==> config.mk <==
export PLATFORM = asap7
export DESIGN_NAME = rmc_req_packer
export DESIGN_NICKNAME = d
export VERILOG_FILES = /design/src/rtl/rmc_req_packer.sv
export SDC_FILE = /design/constraint.sdc
export NUM_CORES = 1
export LEC_CHECK = 0
export ABC_AREA = 1
export BUFFER_PORTS_ARGS = -buffer_cell BUFx2_ASAP7_75t_R
export CAP_MARGIN = 20
export CORE_MARGIN = 2.5
export CORE_UTILIZATION = 48
export CORNER = TC
export DETAILED_ROUTE_END_ITERATION = 8
export HOLD_SLACK_MARGIN = 8.0
export PLACE_DENSITY_LB_ADDON = 0.05
export SETUP_SLACK_MARGIN = 40.0
export SLEW_MARGIN = 20
export SYNTH_ARGS = -nofsm -noshare
export SYNTH_HDL_FRONTEND = slang
export SYNTH_SLANG_ARGS = --single-unit
export TNS_END_PERCENT = 10
==> constraint.sdc <==
# times in ps, capacitances in fF
create_clock -name clk -period 263 [get_ports clk]
set_clock_uncertainty 15 [all_clocks]
set_input_delay 39.45 -clock clk [delete_from_list [all_inputs] [get_ports clk]]
set_output_delay 39.45 -clock clk [all_outputs]
set_load 5 [all_outputs]
==> src/rtl/rmc_req_packer.sv <==
// rtl/rmc_req_packer.sv - serialises one command plus its write data into cpu_rmc request words
// Optional build macro RMC_PACK_CHECK_EN adds err_cnt and drops commands with an illegal word count.
module rmc_req_packer #(
    parameter int DATA_WIDTH = 32,
    parameter int MAX_WORDS  = 8,
    parameter int NW_WIDTH   = $clog2(MAX_WORDS + 1)
) (
    input  logic                  clk,
    input  logic                  rstn,
    input  logic                  cmd_valid,
    output logic                  cmd_ready,
    input  logic                  cmd_type,
    input  logic [DATA_WIDTH-1:0] cmd_addr,
    input  logic [NW_WIDTH-1:0]   cmd_num_words,
    input  logic                  wdata_valid,
    output logic                  wdata_ready,
    input  logic [DATA_WIDTH-1:0] wdata,
    output logic [DATA_WIDTH-1:0] fifo_data_in,
    output logic                  fifo_enq,
    input  logic                  fifo_wrfull,
`ifdef RMC_PACK_CHECK_EN
    output logic [7:0]            err_cnt,
`endif
    output logic                  busy
);

    typedef enum logic [1:0] {
        IDLE = 2'd0,
        HDR0 = 2'd1,
        HDR1 = 2'd2,
        DATA = 2'd3
    } state_t;

    state_t                state_q;
    logic [NW_WIDTH-1:0]   words_left_q;
    logic                  type_q;
    logic [DATA_WIDTH-1:0] addr_q;
    logic [NW_WIDTH-1:0]   nw_q;

`ifdef RMC_PACK_CHECK_EN
    localparam logic [NW_WIDTH-1:0] MAX_NW = NW_WIDTH'(MAX_WORDS);

    logic [7:0] err_cnt_q;
    logic       cmd_bad;

    assign cmd_bad = (cmd_num_words == '0) || (cmd_num_words > MAX_NW);
    assign err_cnt = err_cnt_q;
`endif

    always_ff @(posedge clk or negedge rstn) begin
        if (!rstn) begin
            state_q      <= IDLE;
            words_left_q <= '0;
            type_q       <= 1'b0;
            addr_q       <= '0;
            nw_q         <= '0;
`ifdef RMC_PACK_CHECK_EN
            err_cnt_q    <= 8'd0;
`endif
        end else begin
            case (state_q)
                IDLE: begin
                    if (cmd_valid) begin
                        type_q <= cmd_type;
                        addr_q <= cmd_addr;
                        nw_q   <= cmd_num_words;
`ifdef RMC_PACK_CHECK_EN
                        // Illegal counts complete the handshake but never reach the FIFO.
                        if (cmd_bad) begin
                            if (err_cnt_q != 8'hFF) err_cnt_q <= err_cnt_q + 8'd1;
                        end else begin
                            state_q <= HDR0;
                        end
`else
                        state_q <= HDR0;
`endif
                    end
                end
                HDR0: begin
                    if (fifo_enq) state_q <= HDR1;
                end
                HDR1: begin
                    if (fifo_enq) begin
                        if (type_q && (nw_q != '0)) begin
                            state_q      <= DATA;
                            words_left_q <= nw_q;
                        end else begin
                            state_q <= IDLE;
                        end
                    end
                end
                DATA: begin
                    if (fifo_enq) begin
                        words_left_q <= words_left_q - NW_WIDTH'(1);
                        if (words_left_q == NW_WIDTH'(1)) state_q <= IDLE;
                    end
                end
                default: state_q <= IDLE;
            endcase
        end
    end

    // Handshakes and the FIFO word are combinational so a full FIFO stalls without a lost cycle.
    always_comb begin
        cmd_ready    = 1'b0;
        wdata_ready  = 1'b0;
        fifo_enq     = 1'b0;
        fifo_data_in = '0;
        case (state_q)
            IDLE: cmd_ready = 1'b1;
            HDR0: begin
                fifo_data_in = {{(DATA_WIDTH-NW_WIDTH-1){1'b0}}, nw_q, type_q};
                fifo_enq     = !fifo_wrfull;
            end
            HDR1: begin
                fifo_data_in = addr_q;
                fifo_enq     = !fifo_wrfull;
            end
            DATA: begin
                fifo_data_in = wdata;
                fifo_enq     = wdata_valid && !fifo_wrfull;
                wdata_ready  = wdata_valid && !fifo_wrfull;
            end
            default: ;
        endcase
    end

    assign busy = (state_q != IDLE);

endmodule

=== Yosys cells after proc, flatten, opt, wreduce, memory -nomap -nowiden ===
Cells that the tools add are included.

* Equality and inequality tests: 10
* Reductions and logical operators: 11
* $add $sub $neg: 1
* Muxes and demuxes: 15

{| class="wikitable"
|+ Operators with widths
! operator !! number
|-
| 32-bit case mux with 3 select lines || 1
|-
| 2-bit 2-to-1 mux || 6
|-
| 4-bit 2-to-1 mux || 3
|-
| 2-bit != test (second input constant) || 6
|-
| 2-bit case mux with 4 select lines || 1
|-
| 4-bit case mux with 2 select lines || 1
|-
| 5-bit AND reduction || 1
|-
| 2-bit equality test (second input constant) || 2
|-
| 4-bit by 1-bit equality test with 1-bit output (second input constant) || 1
|-
| 4-bit AND reduction || 1
|-
| 2-bit nonzero test || 2
|-
| 4-bit nonzero test || 1
|-
| 4-bit by 1-bit subtractor with 4-bit output (second input constant) || 1
|-
| 2-bit by 1-bit equality test with 1-bit output (second input constant) || 1
|-
| 1-bit logical AND || 2
|-
| 2-bit logical NOT || 1
|-
| 1-bit 2-to-1 mux || 2
|-
| 1-bit case mux with 2 select lines || 1
|-
| 2-bit AND reduction || 1
|-
| 2-bit OR reduction || 1
|-
| 1-bit logical NOT || 1
|}

* Word-level logic and storage cells: 42
* Output and inout bits: 36
* Register bits: 43

=== Depth between registers and ports, before layout ===
Gate-level depths: netlist (run 1).

* Depth after elaboration: 5
* Mapped depth: 7

=== Worst setup path before layout (run 1) ===
OpenSTA, ideal clock, no wires.

* Path type: reg2out
* Start point: reg state_q[0]
* End point: out fifo_data_in[4]
* Stages on the path, launching flop included: 7
* Slack: -2.1 ps
* Data arrival time: 210.6 ps
* Cells stage by stage: DFFASRHQNx1 -> BUFx12f -> INVx6 -> NOR2x1 -> BUFx3 -> AO22x1 -> AO21x1

* Word-level cells in the longest chain between the ends: 2
* Elaborated cells between the ends (all ways): 4
* Those cells by class: eq/ne (3); mux (1)

{| class="wikitable"
|+ RTL lines
! what !! RTL line !! source
|-
| start, declared || 34 || <nowiki>state_t state_q;</nowiki>
|-
| start signal, assigned || 52 || <nowiki>state_q <= IDLE;</nowiki>
|-
| start signal, assigned || 75 || <nowiki>state_q <= HDR0;</nowiki>
|-
| start signal, assigned || 80 || <nowiki>if (fifo_enq) state_q <= HDR1;</nowiki>
|-
| 2-bit equality test or 2-bit by 1-bit equality test with 1-bit output (tied branches) || 109 || <nowiki>case (state_q)</nowiki>
|-
| 32-bit case mux with 3 select lines (*) || 109 ||
|-
| end, declared || 18 || <nowiki>output logic [DATA_WIDTH-1:0] fifo_data_in,</nowiki>
|}

Every way passes the cells marked *; elsewhere a longest branch is shown, timed or not.

=== Worst setup path in the final report (run 1) ===
* Start point: reg state_q[1]
* End point: out fifo_data_in[4]

Same word-level chain as after synthesis.

==> summary.md, run 1 <==
| Metric | Value |
|---|---|
| CP Data Arrival Time | 258 ps |
| Crit path largest cell delay | 70 ps |
| CP endpoint kind | primary output |
| Max frequency | 3.20 GHz |
| Dpl hpwl | 781 µm |
| CTS tree | built |
| Avg Inst Size Synth | 0.138 µm² |
| Total CTS buffers | 5 |
| Max FO, Critical Path | 5 |
| DRT iter0 DRCs | 64 |
| Starting Density | 50.7% |
| Startpoint types | flop |
| Final WS setup | -49.5 ps |
| Crit path max-delay family | flip-flops |
| Max-Cap Viols | 0 |
| Gr usage total | 7.02% |
| Clock tree buffer depth | 2 |
| CTS sink count | 43 |
| Final setup viols | 36 |
| Measured slew at the worst slew-check pin | 200 ps |
| Clock transition at path regs | 37 ps |
| Total number of vias | 3462 |
| Fin crit share | 119% |
| Clk Latency, worst-skew pair | 53 ps |
| Final worst path period need | 313 ps |
| Most common cell after layout, fill and taps aside | BUFx2 |
| Drt pass-1 iters | 4 |
| Failing checks | setup timing |
| Core ar. | 73.2 µm² |
| Hold Crit Class | in -> async |
| RSZ-0062 raised after global routing | true |
| P per Cell Area | 24900 nW/µm² |
| P&R area growth vs syn | 66.4% |
| Buf/Inv on CP | 2 |
| Hold slack | 12.3 ps |
| Status | finished with violations |
| Die area | 190 µm² |
| Final GP Congestion | 0.534 |
| Post-synthesis instance total | 268 |
| Layout Nets | 586 |
| DRC Markers | 0 |
| Post-route ant nets | 0 |
| Slew headroom | 37.4% |
| Leak | 51.9 nW |
| ANT cells | 0 |
| Final hold vios | 0 |
| Ratio of cells with drive above 1 in the final layout | 57.9% |
| Worst Setup Path Type | reg -> out |
| Cells along the critical path | BUFx3 -> NOR2x1 -> AO22x1 -> AO21x2 -> BUFx2 |
| Gr ovfl total | 0 |
| Largest net degree at the start of global routing | 44 |
| Drt wl/cell | 2.00 µm |
| Fin util | 84.3% |
| Peak VDD IR | 7.05 mV |
| Final max-slew violation count | 0 |
| CTS H-tree lvls | 2 |
| CTS Root Buffer Type | BUFx2 |
| Row cnt | 31 |
| Boundary pin count | 110 |
| Synth warn | 1 |
| Worst path slowest cell | DFFASRHQNx1 |
| Vias in the first global route | 3415 |
| First-pass GRT wire length | 1740 µm |
| Synth Register Bits | 43 |
| Die width | 13.8 µm |
| Via density | 6.04 |
| Worst path required time | 209 ps |
| Commonest non-fill, non-tap cells in the layout | BUFx2 (155), INVx1 (44), DFFASRHQNx1 (43), TIEHIx1 (43) |
| Post-Syn Area | 37.1 µm² |
| Port bufs | 109 |
| Total wire length | 1140 µm |
| Post-synthesis sequential area ratio | 43.9% |
| Unique cell type count in the Yosys netlist | 24 |
| Die height | 13.8 µm |
## Yosys cell counts, drive strengths merged
| library cell | count | area, µm² |
|---|---|---|
| NOR2 | 46 | 4.08 |
| NAND3 | 3 | 0.481 |
| AOI211 | 1 | 0.175 |
| OAI21 | 8 | 0.933 |
| BUF | 18 | 1.90 |
| INV | 46 | 2.08 |
| AND3 | 2 | 0.292 |
| AO22 | 32 | 4.20 |
| OA21 | 1 | 0.102 |
| XOR2 | 3 | 0.481 |
| AOI21 | 10 | 1.17 |
| DFFASRHQN | 43 | 16.3 |
| AND2 | 3 | 0.408 |
| TIEHI | 1 | 0.0437 |
| AO21 | 43 | 3.76 |
| NAND2 | 8 | 0.700 |
## stage by stage
stage          area (µm²)  total power [W]  setup slack, ps  cells  setup TNS, ps
2_1_floorplan        39.3          0.00103             15.2    310              0
3_3_place_gp         49.0          0.00117            -2.11    481          -2.11
3_5_place_dp         49.0          0.00118            -5.65    481          -11.7
4_1_cts              59.2          0.00144            -49.8    573          -1583
5_1_grt              61.8          0.00159            -61.3    573          -1995
6_report             61.8          0.00154            -49.5    573          -1605
## sequential cells by signal (all words and copies together), names as in the netlist
register / flops
addr_q: 32
nw_q: 4
state_q: 2
type_q: 1
words_left_q: 4
## kinds of logic (layout without fill, tap and decap cells)
| family | after synthesis | after routing | synth area share, % |
|---|---|---|---|
| xor gates and xnor gates | 3 | 3 | 1.30 |
| buffers and inverters | 64 | 263 | 10.7 |
| and+or+nand+nor | 62 | 64 | 16.1 |
| AOI/OAI and AO/OA | 95 | 95 | 27.9 |
| other | 1 | 43 | 0.118 |
| DFF | 43 | 43 | 43.9 |
## path summary, 6_finish.rpt
kind                            cells after the start               to  slack (ps)       startpoint
worst max-delay path                                5  fifo_data_in[4]         -50       state_q[1]
worst min-delay path                                2       addr_q[26]          12             rstn
worst max register to register                      7       state_q[0]           8       state_q[1]
worst min register to register                      2  words_left_q[0]          61  words_left_q[0]
max in group asynchronous                           2          nw_q[0]         172             rstn
min in group clk                                    5       state_q[1]          16      fifo_wrfull
## cell type report
class | instances | area (µm²)
well taps | 62 | 1.81
multi-input cells | 162 | 19.7
flip-flops and latches | 43 | 16.3
clock buffers | 6 | 0.437
tie cells | 43 | 1.88
inverters | 46 | 2.13
repair buffers | 211 | 19.5
fillers | 325 | 11.5
## per-layer routing
metal | GRT usage (%) | routed length (µm)
M2 | 13.1 | 373
M3 | 13.9 | 534
M4 | 3.94 | 136
M5 | 3.47 | 100
M6 | 0 | 0
M7 | 0 | 0
## where the power goes
part | total (W) | leakage [nW] | switching [W] | internal [W]
combinational | 0.00102 | 44.1 | 0.000503 | 0.000515
sequential | 0.000439 | 7.38 | 0.000112 | 0.000327
clock | 0.0000816 | 0.409 | 0.0000582 | 0.0000233
total | 0.00154 | 51.9 | 0.000673 | 0.000866
## timing repair
| action | 4_1_cts | 5_1_grt |
|---|---|---|
| pin swaps | 23 | 2 |
| cloned | 5 | 0 |
| endpoints found under the setup margin | 79 | 79 |
| gates resized for setup | 121 | 49 |
| setup buffers | 6 | 0 |
| hold buffers | 75 | 0 |
| hold endpoints to repair | 69 | 0 |
Power figures use the tool's default switching activity.
==> run 2, diff against run 1 <==
Settings changed: ABC_AREA 1 to unset.
==> run 2 against run 1 <==
Against the previous run:
- the flow still finishes with violations (setup timing)
- sequential power fell by 5.2%
- synthesized area rose by 3.2%
- hold slack improved by 1.0 ps
- maximum frequency fell by 5.1%
- cell area rose by 2.0%
- total power rose by 19%
- first-iteration DRC count rose by 33%
- core utilization fell by 2.0 points
- critical path depth did not move
- via count rose by 5.0%
- largest power group unchanged
==> summary.md, run 2 <==
| Metric | Value |
|---|---|
| P_int | 0.00107 W (+24%) |
| Leak | 51.7 nW (-0.34%) |
| Most common cell in the netlist | NOR2x1 |
| Storage cell area | 16.3 µm² (unchanged) |
| Worst path required time | 209 ps (about the same) |
| Vias in the first global route | 3511 (+2.8%) |
| Gr ovfl total | 0 (unchanged) |
| Total wire length | 1140 µm (-0.61%) |
| Die width | 13.9 µm (+1.0%) |
| Hold slack | 13.4 ps (+1.04 ps) |
| Clock tree buffer depth | 2 (unchanged) |
| Biggest regs | addr_q x32, nw_q x4, words_left_q x4 |
| WL M2 | 394 µm (+5.6%) |
| Buf/Inv on CP | 3 (+1) |
| Failing checks | setup timing |
| Clk Latency, worst-skew pair | 56 ps (+3 ps) |
| Gr usage total | 6.96% (-0.056 points) |
| Unique cell type count in the Yosys netlist | 26 (+8.3%) |
| Crit path max-delay family | flip-flops |
| Synth warn | 1 (unchanged) |
| Avg Inst Size Synth | 0.135 µm² (-2.6%) |
| Measured slew at the worst slew-check pin | 85.9 ps (-114 ps) |
| Fin util | 82.4% (-2.0 points) |
| Layout Nets | 609 (+3.9%) |
| Slew headroom | 73.1% (+36 points) |
| Area leader, netlist | DFFASRHQNx1 |
| Reg2Reg Depth | 7 (unchanged) |
| Synth top cells by count | NOR2x1 (70), AO21x1 (68), DFFASRHQNx1 (43), AND2x2 (28), BUFx2 (13) |
| Worst path slowest cell | DFFASRHQNx1 |
| Final setup viols | 78 (+120%) |
| Power share of the clock group | 6.2% (+0.9 points) |
| CTS tree | built |
| Via density | 6.06 (+0.27%) |
| Dpl hpwl | 810 µm (+3.8%) |
| Combinational Power Share | 71.1% (+4.9 points) |
| Die height | 13.9 µm (+1.0%) |
| Final setup TNS | -2852 ps (-1247 ps) |
| First-pass GRT wire length | 1760 µm (+0.98%) |
| DRT iter0 DRCs | 85 (+33%) |
| Hold Crit Class | in -> reg |
| Max-Cap Viols | 0 (unchanged) |
| Post-Syn Area | 38.3 µm² (+3.2%) |
| Final instance area | 63.0 µm² (+2.0%) |
| Core ar. | 76.5 µm² (+4.5%) |
| Largest register FFs | 32 (unchanged) |
| P per Cell Area | 29100 nW/µm² (+17%) |
| Clock transition at path regs | 43 ps (+6 ps) |
| Final WS setup | -66.3 ps (-16.8 ps) |
| Final hold vios | 0 (unchanged) |
| Peak VDD IR | 7.96 mV (+13%) |
| Most common cell after layout, fill and taps aside | BUFx2 |
| Row cnt | 32 (+3.2%) |
| RSZ-0062 raised after global routing | true |
| Status | finished with violations |
| Fin crit share | 125% (+6.4 points) |
| Die area | 194 µm² (+2.0%) |
| CP endpoint kind | primary output |
| CTS Root Buffer Type | BUFx2 |
| Max frequency | 3.04 GHz (-5.1%) |
| Boundary pin count | 110 (unchanged) |
| Worst r2r src | state_q[0] |
| Startpoint types | flop |
| Drt pass-1 iters | 3 (-1) |
| Routed M3 length | 528 µm (-1.1%) |
| ANT cells | 0 (unchanged) |
| Synth Register Bits | 43 (unchanged) |
| Starting Density | 50.0% (-0.64 points) |
| Switching share of power | 41.6% (-2.1 points) |
| Share of the synthesized area in the top cell type | 42.6% (-1.4 points) |
| Area of the multi-input gates | 21.4 µm² (+8.6%) |
| Largest cells by area after synthesis | DFFASRHQNx1 (43%), NOR2x1 (16%), AO21x1 (16%) |
| Worst hold start | cmd_addr[11] |
| Commonest non-fill, non-tap cells in the layout | BUFx2 (158), AO21x1 (68), NOR2x1 (66), DFFASRHQNx1 (43), TIEHIx1 (43) |
| DRC Markers | 0 (unchanged) |
| Seq pwr share | 22.6% (-5.9 points) |
| Most common cell type on the critical path | BUFx6f |
| Final max-slew violation count | 0 (unchanged) |
| Max FO, Critical Path | 3 (-2) |
| Post-synthesis sequential area ratio | 42.6% (-1.4 points) |
| Reg with most FFs | addr_q |
| Post-synthesis instance total | 284 (+6.0%) |
| Switch Pwr | 0.000764 W (+13%) |
| Total number of vias | 3635 (+5.0%) |
| Ratio of cells with drive above 1 in the final layout | 52.6% (-5.3 points) |
| R2r endpoint | words_left_q[1] |
| CTS sink count | 43 (unchanged) |
| Largest net degree at the start of global routing | 37 (-16%) |
| Worst Setup Path Type | reg -> out |
| CTS H-tree lvls | 2 (unchanged) |
| P&R area growth vs syn | 64.6% |
| Most common flop cell mapped by yosys | DFFASRHQNx1 |
| Placed Instance Area | 52.4 µm² (+6.9%) |
| Final worst path period need | 329 ps (+16.8 ps) |
| Wire length on M4 | 136 µm (unchanged) |
| Worst hold endpoint | addr_q[11] |
| Crit path largest cell delay | 80 ps (+10 ps) |
| Final GP Congestion | 0.536 (+0.24%) |
| Drt wl/cell | 1.90 µm (-5.1%) |
| Setup WS pre-CTS | -14.3 ps (-8.63 ps) |
| Fraction of registers with async set/reset | 100% (unchanged) |
| Total CTS buffers | 5 (unchanged) |
| Cells along the critical path | BUFx3 -> BUFx6f -> OR2x4 -> OA211x2 -> BUFx6f |
| # fillers | 356 (+9.5%) |
| Port bufs | 109 (unchanged) |
| Reg2reg setup slack | -51 ps (-59 ps) |
| Post-route ant nets | 0 (unchanged) |
| CP Data Arrival Time | 275 ps (+17 ps) |
| Hold path cells | 4 |
==> run 2: final cells by class <==
type	instances	area share [%]
well taps	64	2.96
inverters	7	0.578
repair inverters	1	0.116
clock inverters	1	0.116
repair buffers	223	32.2
multi-input cells	211	34.0
tie cells	43	2.98
clock buffers	7	1.18
flip-flops and latches	43	25.9
==> run 2: worst reg2reg max path: stages (launching register included) <==
cell	delay (ps)
DFFASRHQNx1	80
BUFx3	32
BUFx6f	19
BUFx3	20
AND2x2	20
OR5x1	65
BUFx3	33
OAI22x1	15
==> run 2: metrics by stage <==
stage,instances,power (W)
floorplan,326,0.00132
global placement,503,0.00150
detailed placement,503,0.00151
CTS,598,0.00179
global route,600,0.00190
finish,600,0.00184
==> run 2: kinds of logic after synthesis <==
| group | share of synthesized area (%) |
|---|---|
| DFF | 42.6 |
| and+or+nand+nor | 28.0 |
| other | 0.114 |
| buffers and inverters | 5.79 |
| AOI/OAI and AO/OA | 23.6 |
==> run 2: how the worst max path moves through the flow <==
| stage | to | start | cells past startpoint |
|---|---|---|---|
| floorplan | words_left_q[3] | nw_q[0] | 5 |
| global placement | words_left_q[1] | state_q[0] | 5 |
| detailed placement | words_left_q[1] | state_q[0] | 5 |
| CTS | fifo_data_in[13] | state_q[0] | 5 |
| global route | fifo_data_in[4] | state_q[0] | 6 |
| finish | fifo_enq | state_q[0] | 5 |
==> run 2: routing by layer <==
metal	part of all wire (%)	up-vias	GRT usage (%)
M6	0	2	0
M5	6.7	4	3.09
M2	35	1918	13.2
M7	0	-	0
M4	12	63	4.01
M3	46	244	13.8
M1	-	1404	-
==> run 2: power groups by stage <==
stage	clock (W)	sequential (W)	combinational (W)
after detailed placement	0	0.000420	0.00109
after CTS	0.000115	0.000413	0.00126
after floorplan	0	0.000422	0.000895
final	0.000114	0.000416	0.00131
after global placement	0	0.000420	0.00108
after global routing	0.000118	0.000422	0.00136
==> run 2: what timing repair did <==
action,CTS,global route
endpoints found under the hold margin,58,4
hold buffers,79,1
setup buffers,2,1
pin swaps,2,4
cloned,6,0
resized for setup,85,33
endpoints found under the setup margin,79,79
==> run 3, diff against run 2 <==
Settings changed: MAX_ROUTING_LAYER set to M5.
==> run 3 against run 2 <==
Against the previous run:
- the run still ends with setup timing unresolved
- via count is 4.3% lower
- combinational power hardly changed
- non-clock buffer count is 7 lower
- sequential cell count stayed put
- final cell count is 1.2% lower
- first-iteration DRC count is 18% lower
- sequential share of layout area is 0.44 points higher
- core utilization is 1.4 points lower
- total power is 1.7% lower
- hold slack worse by 2.7 ps
- critical path type unchanged
==> summary.md, run 3 (synthesized netlist as in run 2, its figures left out) <==
| Metric | Value |
|---|---|
| Status | finished with violations |
| Failing checks | setup timing |
| Clock tree buffer depth | 2 (unchanged) |
| Critical path launch point | state_q[0] |
| Most common cell after layout, fill and taps aside | BUFx2 |
| Clock transition at path regs | 41 ps (-2 ps) |
| CP endpoint kind | primary output |
| Worst path required time | 209 ps (about the same) |
| Setup WS pre-CTS | -14.6 ps (-0.327 ps) |
| Fin crit share | 126% (+1.1 points) |
| Final hold vios | 0 (unchanged) |
| Layout Nets | 602 (-1.1%) |
| Row cnt | 32 (unchanged) |
| Starting Density | 50.0% (unchanged) |
| # fillers | 362 (+1.7%) |
| Ratio of cells with drive above 1 in the final layout | 52.0% (-0.63 points) |
| R2r endpoint | words_left_q[1] |
| Die height | 13.9 µm (unchanged) |
| Reg2reg setup slack | -19 ps (+31 ps) |
| P per Cell Area | 29100 nW/µm² (about the same) |
| Total CTS buffers | 5 (unchanged) |
| Commonest non-fill, non-tap cells in the layout | BUFx2 (156), AO21x1 (68), NOR2x1 (67), DFFASRHQNx1 (43), TIEHIx1 (43) |
| Reg2Reg Depth | 5 (-2) |
| Wire length on M4 | 163 µm (+20%) |
| DRC Markers | 0 (unchanged) |
| CTS Root Buffer Type | BUFx2 |
| Final WS setup | -69.2 ps (-2.89 ps) |
| Final max-slew violation count | 0 (unchanged) |
| Boundary pin count | 110 (unchanged) |
| Final setup viols | 76 (-2.6%) |
| Final setup TNS | -2592 ps (+260 ps) |
| Peak VDD IR | 7.59 mV (-4.6%) |
| First-pass GRT wire length | 1710 µm (-2.6%) |
| Post-route ant nets | 0 (unchanged) |
| Drt pass-1 iters | 4 (+1) |
| Leak | 50.0 nW (-3.3%) |
| Total wire length | 1100 µm (-3.6%) |
| Routed M3 length | 485 µm (-8.1%) |
| Dpl hpwl | 793 µm (-2.1%) |
| Core ar. | 76.5 µm² (unchanged) |
| Via density | 5.86 (-3.2%) |
| Reg with most FFs | addr_q |
| CTS H-tree lvls | 2 (unchanged) |
| RSZ-0062 raised after global routing | true |
| Biggest regs | addr_q x32, nw_q x4, words_left_q x4 |
| Crit path largest cell delay | 84 ps (+3 ps) |
| Cells along the critical path | INVx4 -> BUFx4 -> AO21x1 -> AND2x4 -> BUFx2 |
| CTS tree | built |
| Gr usage total | 8.82% (+1.9 points) |
| Die area | 194 µm² (unchanged) |
| Max-Cap Viols | 0 (unchanged) |
| Fin util | 81.0% (-1.4 points) |
| Die width | 13.9 µm (unchanged) |
| CP Data Arrival Time | 278 ps (+3 ps) |
| Vias in the first global route | 3504 (-0.20%) |
| Placed insts | 502 (-0.20%) |
| Buf/Inv on CP | 3 (unchanged) |
| Hold Crit Class | in -> async |
| Layout Cells excl Fill | 593 (-1.2%) |
| Gr ovfl total | 0 (unchanged) |
| Drt wl/cell | 1.85 µm (-2.5%) |
| Slew headroom | 37.4% (-36 points) |
| Largest net degree at the start of global routing | 44 (+19%) |
| Worst Setup Path Type | reg -> out |
| ANT cells | 0 (unchanged) |
| Worst path slowest cell | DFFASRHQNx1 |
| Largest register FFs | 32 (unchanged) |
| Measured slew at the worst slew-check pin | 200 ps (+114 ps) |
| Pwr Total | 0.00180 W (-1.7%) |
| Max FO, Critical Path | 10 (+7) |
| Final worst path period need | 332 ps (+2.89 ps) |
| Total number of vias | 3477 (-4.3%) |
| Clk Latency, worst-skew pair | 55 ps (about the same) |
| Max frequency | 3.01 GHz (-0.87%) |
| Final GP Congestion | 0.604 (+13%) |
| CTS sink count | 43 (unchanged) |
| Port bufs | 109 (unchanged) |
| Startpoint types | flop |
| WL M2 | 346 µm (-12%) |
| Worst r2r src | state_q[0] |
| Crit path max-delay family | buffers and inverters |
| DRT iter0 DRCs | 70 (-18%) |
| P&R area growth vs syn | 61.8% |
==> run 3: layout make-up <==
type	instances	area (µm²)	share of cell area, %
clock buffers	7	0.744	1.20
clock inverters	1	0.0729	0.118
inverters	7	0.365	0.588
multi-input cells	211	21.4	34.6
flip-flops and latches	43	16.3	26.3
well taps	64	1.87	3.01
tie cells	43	1.88	3.04
repair buffers	216	19.2	31.0
repair inverters	1	0.0729	0.118
==> run 3: worst max-delay path by stage <==
stage	endpoint	slack (ps)	cells past startpoint
floorplan	words_left_q[3]	12	5
global placement	words_left_q[1]	-13	5
detailed placement	words_left_q[1]	-15	5
CTS	fifo_data_in[20]	-69	5
global route	fifo_data_in[29]	-78	5
finish	fifo_data_in[29]	-69	5
==> run 3: routing by layer <==
layer  global-route usage (%)  up-vias  share of wire [%]
M7                          -        -                  0
M6                          -        0                  0
M5                       3.63        0                9.2
M4                       4.80       77                 15
M3                       12.9      215                 44
M2                       12.1     1795                 32
M1                          -     1390                  -
==> run 3: timing repair <==
action / 4_1_cts / 5_1_grt
hold buffers: 77 / 0
resized for setup: 89 / 15
cloned: 4 / 0
pin swaps: 4 / 0
endpoints found under the setup margin: 79 / 79
endpoints found under the hold margin: 81 / 0
setup buffers: 2 / 0
==> run 3: power breakdown <==
group	internal [W]	leakage [nW]	switching (W)
registers	0.000329	7.41	0.0000858
clock network	0.0000496	0.964	0.0000637
logic	0.000670	41.6	0.000606
total	0.00105	50.0	0.000756
==> run 3: per-stage QoR <==
stage / area (µm²) / hold slack, ps
finish: 62.0 / 10.7
global route: 62.0 / 10.5
CTS: 61.6 / 12.7
detailed placement: 52.3 / 47.5
global placement: 52.3 / 47.9
floorplan: 42.5 / 3.29
